**src/rtl/apb_uart_pkg.sv**
```systemverilog
// Shared types and UART register map for the APB initiator that fronts the UART peripheral.
package apb_uart_pkg;

    typedef enum logic [1:0] {
        IDLE   = 2'd0,
        SETUP  = 2'd1,
        ACCESS = 2'd2,
        RESP   = 2'd3
    } apb_master_state_e;

    // UART peripheral register map, byte addresses on the APB bus
    localparam logic [31:0] UART_BAUD_CFG_ADDR   = 32'h0000_0000;
    localparam logic [31:0] UART_FRAME_CFG_ADDR  = 32'h0000_0004;
    localparam logic [31:0] UART_PARITY_CFG_ADDR = 32'h0000_0008;
    localparam logic [31:0] UART_STOP_CFG_ADDR   = 32'h0000_000C;
    localparam logic [31:0] UART_TX_DATA_ADDR    = 32'h0000_0010;
    localparam logic [31:0] UART_RX_DATA_ADDR    = 32'h0000_0014;

endpackage

```
**src/rtl/apb_wait_counter.sv**
```systemverilog
// Counts ACCESS cycles spent waiting for PREADY; flags the last cycle allowed before abort.
module apb_wait_counter #(
    parameter int unsigned TIMEOUT_CYCLES = 1048575,
    parameter int unsigned CNT_WIDTH      = 20
) (
    input  logic PCLK,
    input  logic PRESET,
    input  logic clear,
    input  logic enable,
    output logic terminal
);

    localparam logic [CNT_WIDTH-1:0] TERM_COUNT = CNT_WIDTH'(TIMEOUT_CYCLES - 32'd1);
    localparam logic [CNT_WIDTH-1:0] CNT_ZERO   = {CNT_WIDTH{1'b0}};
    localparam logic [CNT_WIDTH-1:0] CNT_ONE    = {{(CNT_WIDTH-1){1'b0}}, 1'b1};

    logic [CNT_WIDTH-1:0] count_r;

    // Wait-cycle counter; clear wins over enable so leaving ACCESS always restarts it
    always_ff @(posedge PCLK) begin
        if (PRESET) begin
            count_r <= CNT_ZERO;
        end else if (clear) begin
            count_r <= CNT_ZERO;
        end else if (enable) begin
            count_r <= count_r + CNT_ONE;
        end else begin
            count_r <= count_r;
        end
    end

    assign terminal = (count_r == TERM_COUNT);

endmodule

```
**src/rtl/apb_uart_master.sv**
```systemverilog
// APB initiator: one command in, one SETUP/ACCESS transfer to the UART slave, one response out.
module apb_uart_master
    import apb_uart_pkg::*;
#(
    parameter int unsigned ADDR_WIDTH     = 32,
    parameter int unsigned DATA_WIDTH     = 32,
    parameter int unsigned TIMEOUT_CYCLES = 1048575,
    parameter int unsigned CNT_WIDTH      = 20
) (
    input  logic                  PCLK,
    input  logic                  PRESET,
    input  logic                  cmd_valid,
    output logic                  cmd_ready,
    input  logic                  cmd_write,
    input  logic [ADDR_WIDTH-1:0] cmd_addr,
    input  logic [DATA_WIDTH-1:0] cmd_wdata,
    output logic                  rsp_valid,
    input  logic                  rsp_ready,
    output logic [DATA_WIDTH-1:0] rsp_rdata,
    output logic                  rsp_error,
    output logic                  rsp_timeout,
    output logic                  PSEL,
    output logic                  PENABLE,
    output logic                  PWRITE,
    output logic [ADDR_WIDTH-1:0] PADDR,
    output logic [DATA_WIDTH-1:0] PWDATA,
    input  logic [DATA_WIDTH-1:0] PRDATA,
    input  logic                  PREADY,
    input  logic                  PSLVERR
);

    localparam logic [DATA_WIDTH-1:0] DATA_ZERO = {DATA_WIDTH{1'b0}};
    localparam logic [ADDR_WIDTH-1:0] ADDR_ZERO = {ADDR_WIDTH{1'b0}};

    apb_master_state_e state_r;
    logic              wait_clear_s;
    logic              wait_enable_s;
    logic              wait_terminal_s;

    assign cmd_ready = (state_r == IDLE) && !PRESET;

    // Counter runs only on stalled ACCESS cycles and restarts whenever the transfer leaves ACCESS
    always_comb begin
        wait_enable_s = (state_r == ACCESS) && !PREADY;
        wait_clear_s  = (state_r != ACCESS) || PREADY || wait_terminal_s;
    end

    apb_wait_counter #(
        .TIMEOUT_CYCLES (TIMEOUT_CYCLES),
        .CNT_WIDTH      (CNT_WIDTH)
    ) u_wait_counter (
        .PCLK     (PCLK),
        .PRESET   (PRESET),
        .clear    (wait_clear_s),
        .enable   (wait_enable_s),
        .terminal (wait_terminal_s)
    );

    // Transfer FSM with registered APB and response outputs
    always_ff @(posedge PCLK) begin
        if (PRESET) begin
            state_r     <= IDLE;
            PSEL        <= 1'b0;
            PENABLE     <= 1'b0;
            PWRITE      <= 1'b0;
            PADDR       <= ADDR_ZERO;
            PWDATA      <= DATA_ZERO;
            rsp_valid   <= 1'b0;
            rsp_rdata   <= DATA_ZERO;
            rsp_error   <= 1'b0;
            rsp_timeout <= 1'b0;
        end else begin
            case (state_r)
                IDLE: begin
                    if (cmd_valid) begin
                        PWRITE  <= cmd_write;
                        PADDR   <= cmd_addr;
                        PWDATA  <= cmd_write ? cmd_wdata : DATA_ZERO;
                        PSEL    <= 1'b1;
                        PENABLE <= 1'b0;
                        state_r <= SETUP;
                    end else begin
                        state_r <= IDLE;
                    end
                end
                SETUP: begin
                    PENABLE <= 1'b1;
                    state_r <= ACCESS;
                end
                ACCESS: begin
                    // A late PREADY on the last allowed cycle still completes normally
                    if (PREADY) begin
                        rsp_rdata   <= PWRITE ? DATA_ZERO : PRDATA;
                        rsp_error   <= PSLVERR;
                        rsp_timeout <= 1'b0;
                        rsp_valid   <= 1'b1;
                        PSEL        <= 1'b0;
                        PENABLE     <= 1'b0;
                        state_r     <= RESP;
                    end else if (wait_terminal_s) begin
                        rsp_rdata   <= DATA_ZERO;
                        rsp_error   <= 1'b1;
                        rsp_timeout <= 1'b1;
                        rsp_valid   <= 1'b1;
                        PSEL        <= 1'b0;
                        PENABLE     <= 1'b0;
                        state_r     <= RESP;
                    end else begin
                        state_r <= ACCESS;
                    end
                end
                RESP: begin
                    if (rsp_ready) begin
                        rsp_valid <= 1'b0;
                        state_r   <= IDLE;
                    end else begin
                        state_r <= RESP;
                    end
                end
                default: begin
                    PSEL      <= 1'b0;
                    PENABLE   <= 1'b0;
                    rsp_valid <= 1'b0;
                    state_r   <= IDLE;
                end
            endcase
        end
    end

endmodule

```
**config.mk**
```make
export PLATFORM = asap7
export DESIGN_NAME = apb_uart_master
export DESIGN_NICKNAME = d
export VERILOG_FILES = /design/src/rtl/apb_uart_pkg.sv /design/src/rtl/apb_wait_counter.sv /design/src/rtl/apb_uart_master.sv
export SDC_FILE = /design/constraint.sdc
export NUM_CORES = 1
export LEC_CHECK = 0
export ABC_AREA = 1
export BUFFER_PORTS_ARGS = -buffer_cell BUFx2_ASAP7_75t_R
export CAP_MARGIN = 20
export CORE_UTILIZATION = 57
export CORNER = TC
export DETAILED_ROUTE_END_ITERATION = 12
export PLACE_DENSITY = 0.92
export SLEW_MARGIN = 40
export SYNTH_ARGS = -nofsm -noshare
export SYNTH_HDL_FRONTEND = slang
export SYNTH_SLANG_ARGS = --single-unit
export TNS_END_PERCENT = 100
```
**constraint.sdc**
```tcl
# times in ps, capacitances in fF
create_clock -name PCLK -period 680 [get_ports PCLK]
set_clock_uncertainty 10 [all_clocks]
set_input_delay 34 -clock PCLK [delete_from_list [all_inputs] [get_ports PCLK]]
set_output_delay 34 -clock PCLK [all_outputs]
set_load 1 [all_outputs]
```
==> qor.yml, run 1 <==
synthTopCellsByCount: "150 x INVx1, 124 x DFFHQNx1, 68 x OA21x2"
clk_pin_slew_ps: 15
drt-initial-drc-count: 202
powerDensity_nw_per_um2: 4805
place_hpwl_mm: 1.259
clk_path_buf_depth: 2
final_core_util_pct: 84.26
ctsRootBufferMaster: "BUFx4"
min_period_ps: 367.7
cts.repair.resized: 0
syn_avg_cell_area_sq_um: 0.1260
syn-num-nets: 767
final-seq-area_sq_um: 36.16
fin_tns_setup_ps: 0
die_w_um: 14.11
first_pass_iters: 4
die_height_um: 14.11
grt_pass1_wl_mm: 3.577
ys.flop_type: "DFFHQNx1"
area_growth_pct: 44.14
tightest_slew_ps: 178.1
ys_seq_area_share_pct: 43.24
synth_area_leaders: "DFFHQNx1 43%, OA21x2 8.3%, INVx1 7.8%"
tritoncts: "done"
setup_viol: 0
grt_start_max_net_pins: 70
initial_core_util_pct: 58.46
whs_ps: 9.860
fin_ws_ps: 312.3
multiInputGateArea_sq_um: 37.35
drv_slew: 0
cts_made_buffers: 17
track_usage_pct: 14.17
synth_top_cell_area_share_pct: 43.24
wl_per_cell_um: 2.091
fillerInstances: 487
crit_path_start_kind: "flip-flop"
wl_mm: 2.478
critPathSlowestCell: "DFFHQNx1"
via_per_inst: 6.537
pre_cts_ws_ps: 332.7
slew_headroom_pct: 44.34
die_area_sq_um: 199.1
cp.arrival_ps: 434
p_leak_uw: 0.1104
htreeDepth: 4
rows: 44
grt_remaining_overflow: 0
critPathMaxFanout: 65
maxCapViolCount: 0
grt_setup_unrepaired: "false"
crit_path_end_kind: "flip-flop"
antenna_cells: 0
synth_area_sq_um: 83.63
place_congestion: 0.5808
remaining_drc_errors: 0
ys_ff_latch: 124
worstSetupPathType: "flip-flop to flip-flop"
timing.fmax_ghz: 2.720
status: "complete, no violations"
synth_most_common_cell: "INVx1"
core-area_sq_um: 143.1
place_inst: 919
hold_viol_final: 0
ys_types: 27
worstHoldPathType: "input pin to flip-flop"
synth_top_area_cell: "DFFHQNx1"
vias: 7746
port_buffers: 205
synth_cells: 664
post-cts-setup-buffer-count: 0
peakVddDrop_mv: 1.733
async_flop_share_pct: 0
grt_pass1_vias: 7311
pin_count: 206
clkLatencyLatePin_ps: 84
ys_warn_count: 1
antenna_left: 0
path_cells: "AND3x1, BUFx3, INVx3, AO22x1, AND2x2"
cts.sink_count: 124
period_share_pct: 54.07
drive_gt1_share_pct: 55.79
cp.required_ps: 746
max_stage_delay_ps: 84
fin_cells: 1185
nets: 1187
[area by class of cell]
cell class	instances	share of cell area, %
Clock buffer	24	3.653
Clock inverter	8	0.5322
Inverter	154	5.721
Multi-Input combinational cell	343	30.99
Sequential cell	124	30.00
Tap cell	88	2.129
Timing Repair Buffer	444	26.98
[logic make-up (layout without fill, tap and decap cells)]
group                  after synthesis  count (layout)  share of synthesized area [%]
flip-flops                         124             124                          43.24
AND/OR/NAND/NOR                    147             147                          17.85
AO/OA/AOI/OAI                      196             196                          26.81
buffers and inverters              197             630                          12.10
[timing repair]
item	CTS	global route
hold buffers	191	41
setup endpoints to repair	0	0
hold endpoints to repair	101	21
[worst paths after layout]
path / from / endpoint / slack [ps] / cells past startpoint
worst min-delay path: PRDATA[11] / rsp_rdata[11] / 10 / 6
worst min register to register: rsp_rdata[31] / rsp_rdata[31] / 53 / 3
worst max register to register: state_r[1] / PWDATA[8] / 312 / 5
worst max-delay path: state_r[1] / PWDATA[8] / 312 / 5
[critical path: cells and delay by family, from the launching register on]
family	cells	cell delay, ps
flip-flops	1	84
buffers and inverters	2	118
AND/OR/NAND/NOR	2	60
AO/OA/AOI/OAI	1	52
[metal layers]
layer	global-route usage (%)	routed length [um]	vias to the layer above
M2	26.29	720	3957
M6	0	0	0
M1	-	-	2971
M7	0	0	-
M5	5.871	177	0
M3	32.19	1299	634
M4	4.128	282	184
[through the flow]
step	power [uW]	instance area (sq um)
after floorplan	302.8	83.63
after global placement	325.9	98.30
after detailed placement	326.9	98.36
after CTS	568.8	117.3
after global routing	590.5	120.5
final	579.3	120.5
[flip-flops by register name, summed over array words and instances (netlist names)]
signal,flops
PADDR,32
PENABLE,1
PSEL,1
PWDATA,32
PWRITE,1
rsp_error,1
rsp_rdata,32
rsp_timeout,1
rsp_valid,1
state_r,2
u_wait_counter.count_r,20
[cell usage in the layout (no fill, tap or decap), types with 7 or more instances in the layout]
cell      Yosys  final
OA21x2       68     68
BUFx10        0     19
AND2x2       41     41
AOI21x1      44     44
NAND2x1      18     18
OAI21x1      43     43
INVx2         4      7
DFFHQNx1    124    124
NOR2x1       19     19
INVx1       150    145
AND3x1        7      7
AO22x1       32     32
OR4x1        32     32
INVx3         0      8
BUFx2        34    438
[report_power, final]
group          internal [uW]  switching, uW  total [uW]
Clock                    135           92.5         228
Combinational           58.9           54.0         113
Sequential               234           4.65         238
Total                    428            151         579
Note: power is estimated with default switching activity, not from simulation.
==> inputs of run 2 (changes only) <==
Settings changed: CORE_UTILIZATION 57 to 53, PLACE_DENSITY 0.92 to 0.87.
Clock period 680 ps to 380 ps, I/O delays scaled along.
==> run 2 against run 1 <==
Hold slack lost 6.8 ps. Non-clock buffer count rose by 103. Routed wire length grew 13%. First-iteration DRC count decreased by 13%. Global-route usage fell by 1.4 points. Critical path depth up 1. Largest cell class is now non-clock buffers. Largest power group is now clock. Highest routed layer unchanged.
==> qor.yml, run 2 (synthesized netlist as in run 1, its figures left out) <==
maxCapViolCount: 0
pin_count: 206
clk_pin_slew_ps: 15
track_usage_pct: 12.81
place_hpwl_mm: 1.259
final_common_cell: "BUFx2"
via_per_inst: 6.587
final_core_util_pct: 82.96
antenna_cells: 0
vias: 8511
cts.repair.resized: 0
die_w_um: 14.56
critPathTopFamily: "simple AND/OR/NAND/NOR gates"
tritoncts: "done"
wl_m2_um: 807
critPathSlowestCell: "DFFHQNx1"
antenna_left: 0
cp_common_cell: "INVx2"
worstSetupPathType: "flip-flop to flip-flop"
die_height_um: 14.56
grt_pass1_vias: 7237
die_area_sq_um: 212.0
p_leak_uw: 0.1204
wl_m3_mm: 1.498
grt_start_max_net_pins: 70
first_pass_iters: 4
path_buf_inv: 3
drive_gt1_share_pct: 59.50
grt_setup_unrepaired: "false"
critPathMaxFanout: 65
rows: 46
peakVddDrop_mv: 4.710
place_congestion: 0.5646
worstHoldPathType: "input pin to flip-flop"
cts_made_buffers: 17
reg_top3: "PADDR: 32 flops, PWDATA: 32 flops, rsp_rdata: 32 flops"
slew_headroom_pct: 47.64
grt_remaining_overflow: 0
reg2reg_depth: 6
port_buffers: 205
cp.required_ps: 432
setup_viol: 0
clk_path_buf_depth: 2
max_stage_delay_ps: 72
remaining_drc_errors: 0
status: "complete, no violations"
nets: 1290
tightest_slew_ps: 167.6
crit_path_end_kind: "flip-flop"
min_period_ps: 322.6
cts.sink_count: 124
wl_mm: 2.793
path_cells: "INVx2, NOR2x1, INVx2, BUFx6f, OR4x1, AOI21x1"
holdPathStages: 5
area_growth_pct: 54.34
powerDensity_nw_per_um2: 8725
dr_wl_m4_um: 306
htreeDepth: 4
drv_slew: 0
period_share_pct: 84.91
drt-initial-drc-count: 175
initial_core_util_pct: 53.75
timing.fmax_ghz: 3.099
clkLatencyLatePin_ps: 85
core-area_sq_um: 155.6
cp.arrival_ps: 375
grt_pass1_wl_mm: 3.458
final_cell_mix: "540 x BUFx2, 146 x INVx1, 124 x DFFHQNx1, 68 x OA21x2, 44 x AOI21x1"
hold_viol_final: 0
wl_per_cell_um: 2.162
crit_path_start_kind: "flip-flop"
fin_tns_setup_ps: 0
ctsRootBufferMaster: "BUFx4"
cp.depth: 6
-- run 2: final cells by class --
type                       instances  area, sq um
clock buffer                      26        5.424
clock inverter                     6       0.4666
fill                             530        26.52
inverter                         154        6.853
multi-input combinational        343        37.35
sequential                       124        36.16
tap                               92        2.683
timing repair buffer             547        40.14
-- run 2: path summary, 6_finish.rpt --
| check | startpoint | to | slack (ps) |
|---|---|---|---|
| hold reg to reg | u_wait_counter.count_r[3] | u_wait_counter.count_r[3] | 51 |
| setup / recovery | state_r[0] | rsp_rdata[17] | 57 |
| hold / removal | cmd_addr[24] | PADDR[24] | 3 |
| setup reg to reg | state_r[0] | rsp_rdata[17] | 57 |
-- run 2: where the power goes --
| part | switching, uW | total, uW | leakage, uW | internal, uW |
|---|---|---|---|---|
| Combinational | 105 | 226 | 0.0843 | 121 |
| Clock | 170 | 473 | 0.00865 | 303 |
| Sequential | 8.67 | 427 | 0.0275 | 418 |
| Total | 284 | 1130 | 0.120 | 842 |
-- run 2: worst min-delay path, cell delays in order --
cell    delay (ps)
BUFx2           16
BUFx2           17
BUFx2           18
OA21x2          23
BUFx2           17
-- run 2: repair_timing --
action / CTS / global route
endpoints found under the hold margin: 106 / 72
setup buffers: 0 / 0
hold buffers: 193 / 139
setup endpoints to repair: 0 / 0
-- run 2: metrics by stage --
stage / hold slack (ps) / worst slack (ps) / area (sq um) / cells / power, uW
after global routing: -0.2831 / 56.45 / 129.1 / 1292 / 1146
final: 3.071 / 57.36 / 129.1 / 1292 / 1126
after CTS: -38.84 / 79.10 / 118.9 / 1153 / 1082
after detailed placement: 36.45 / 83.85 / 98.98 / 928 / 586.4
after global placement: 35.23 / 87.91 / 98.97 / 928 / 585.9
after floorplan: 15.87 / 99.00 / 83.63 / 664 / 541.7
-- run 2: metal layers --
layer / global-route usage (%) / up-vias / part of all wire [%]
M1: - / 3177 / -
M2: 24.97 / 4378 / 29
M3: 27.31 / 742 / 54
M4: 4.883 / 214 / 11
M5: 5.149 / 0 / 6.5
M6: 0 / 0 / 0
M7: 0 / - / 0
==> inputs of run 3 (changes only) <==
Settings changed: CORE_UTILIZATION 53 to 47, PLACE_DENSITY 0.87 to 0.82.
Clock period 380 ps to 285 ps, I/O delays scaled along.
==> run 3 against run 2 <==
First-iteration DRC count down 6.3%. Sequential share of layout area down 0.24 points. Final area up 0.87%. Clock power up 20%. Via count down 2.2%. Non-clock buffer count up 15. Fmax up 14%. Critical path type unchanged.
==> qor.yml, run 3 (synthesized netlist as in run 1, its figures left out) <==
power_uw: 1441
tritoncts: "done"
place_hpwl_mm: 1.318
ctsRootBufferMaster: "BUFx4"
track_usage_pct: 11.32
area_growth_pct: 55.68
reg_top3: "PADDR: 32 flops, PWDATA: 32 flops, rsp_rdata: 32 flops"
hold_viol_final: 0
dr_wl_m4_um: 280
cp.required_ps: 346
drt-initial-drc-count: 164
p_leak_uw: 0.1216
critPathTopFamily: "simple AND/OR/NAND/NOR gates"
htreeDepth: 4
via_per_inst: 6.352
reg2reg_depth: 6
grt_setup_unrepaired: "true"
path_cells: "NOR2x1, AND4x1, AOI21x1, BUFx10, OAI21x1, AOI21x1"
die_area_sq_um: 235.3
maxCapViolCount: 0
drive_gt1_share_pct: 59.85
cp_common_cell: "AOI21x1"
critPathSlowestCell: "DFFHQNx1"
antenna_cells: 0
worstHoldPathType: "input pin to flip-flop"
die_w_um: 15.34
holdPathStages: 7
wl_m3_mm: 1.381
tightest_slew_ps: 159.6
vias: 8328
drv_slew: 0
core-area_sq_um: 175.7
first_pass_iters: 4
status: "complete, no violations"
slew_headroom_pct: 50.12
wl_m2_um: 773
setup_viol: 0
clkLatencyLatePin_ps: 83
min_to: "rsp_rdata[5]"
cp.arrival_ps: 344
max_stage_delay_ps: 68
path_buf_inv: 1
clk_path_buf_depth: 2
worstSetupPathType: "flip-flop to flip-flop"
final_common_cell: "BUFx2"
place_congestion: 0.5600
wl_per_cell_um: 1.975
r2r_slack_ps: 3
grt_pass1_wl_mm: 3.359
min_period_ps: 282.5
grt_start_max_net_pins: 39
peakVddDrop_mv: 5.549
cts.sink_count: 124
pin_count: 206
nets: 1305
remaining_drc_errors: 0
grt_remaining_overflow: 0
initial_core_util_pct: 47.59
final_cell_mix: "543 x BUFx2, 147 x INVx1, 124 x DFFHQNx1, 68 x OA21x2, 44 x AOI21x1"
worstReg2RegEnd: "rsp_rdata[15]"
wl_mm: 2.589
port_buffers: 205
die_height_um: 15.34
fin_tns_setup_ps: 0
crit_path_start_kind: "flip-flop"
antenna_left: 0
holdCritStartpoint: "PRDATA[5]"
powerDensity_nw_per_um2: 11070
period_share_pct: 99.12
clk_pin_slew_ps: 15
rows: 49
grt_pass1_vias: 7075
timing.fmax_ghz: 3.540
critPathMaxFanout: 32
r2r-start: "u_wait_counter.count_r[15]"
cts_made_buffers: 17
crit_path_end_kind: "flip-flop"
[run 3: worst max path at each step]
stage                                     startpoint                         end  slack, ps  cells after the start
after global routing       u_wait_counter.count_r[4]               rsp_rdata[22]         -6                      7
final                     u_wait_counter.count_r[15]               rsp_rdata[15]          3                      6
after CTS                  u_wait_counter.count_r[4]               rsp_rdata[19]          7                      7
after global placement     u_wait_counter.count_r[4]               rsp_rdata[18]         16                      7
after detailed placement   u_wait_counter.count_r[4]               rsp_rdata[30]         15                      7
after floorplan           u_wait_counter.count_r[12]  u_wait_counter.count_r[15]          4                      7
[run 3: metrics by stage]
stage	hold WS (ps)	utilization, %	setup WS (ps)	instance area [sq um]	cells
2_1_floorplan	11.12	-	4.002	83.63	664
3_3_place_gp	30.88	57.13	16.21	100.4	945
3_5_place_dp	30.72	57.13	14.93	100.4	945
4_1_cts	-43.60	68.33	7.189	120.1	1173
5_1_grt	1.144	74.08	-5.518	130.2	1311
6_report	4.946	74.08	2.513	130.2	1311
[run 3: power breakdown]
part	internal, uW	leakage, uW	total, uW	switching, uW
Combinational	166	0.0865	305	139
Clock	359	0.00758	568	209
Sequential	558	0.0275	568	9.69
[run 3: routing by layer]
metal  share of wire (%)  track usage [%]
M7                     0                0
M6                     0                0
M5                   5.9            5.190
M4                    11            4.260
M3                    53            24.01
M2                    30            21.74
[run 3: worst min-delay path, cell delays in order]
cell and delay (ps):
BUFx2 15, BUFx2 17, BUFx2 17, INVx1 7, BUFx2 16, OR4x1 16, AOI21x1 10
[run 3: timing repair]
| action | in CTS | in global routing |
|---|---|---|
| gates resized for setup | 0 | 2 |
| endpoints found under the setup margin | 0 | 30 |
| setup buffers | 0 | 0 |
| hold endpoints to repair | 112 | 69 |
| hold buffers | 198 | 138 |
[run 3: layout make-up]
| type | count | area, sq um |
|---|---|---|
| timing repair buffer | 562 | 41.74 |
| tap | 98 | 2.858 |
| fill | 656 | 45.55 |
| inverter | 154 | 6.838 |
| clock buffer | 27 | 5.030 |
| multi-input combinational | 343 | 37.35 |
| clock inverter | 3 | 0.2187 |
| sequential | 124 | 36.16 |
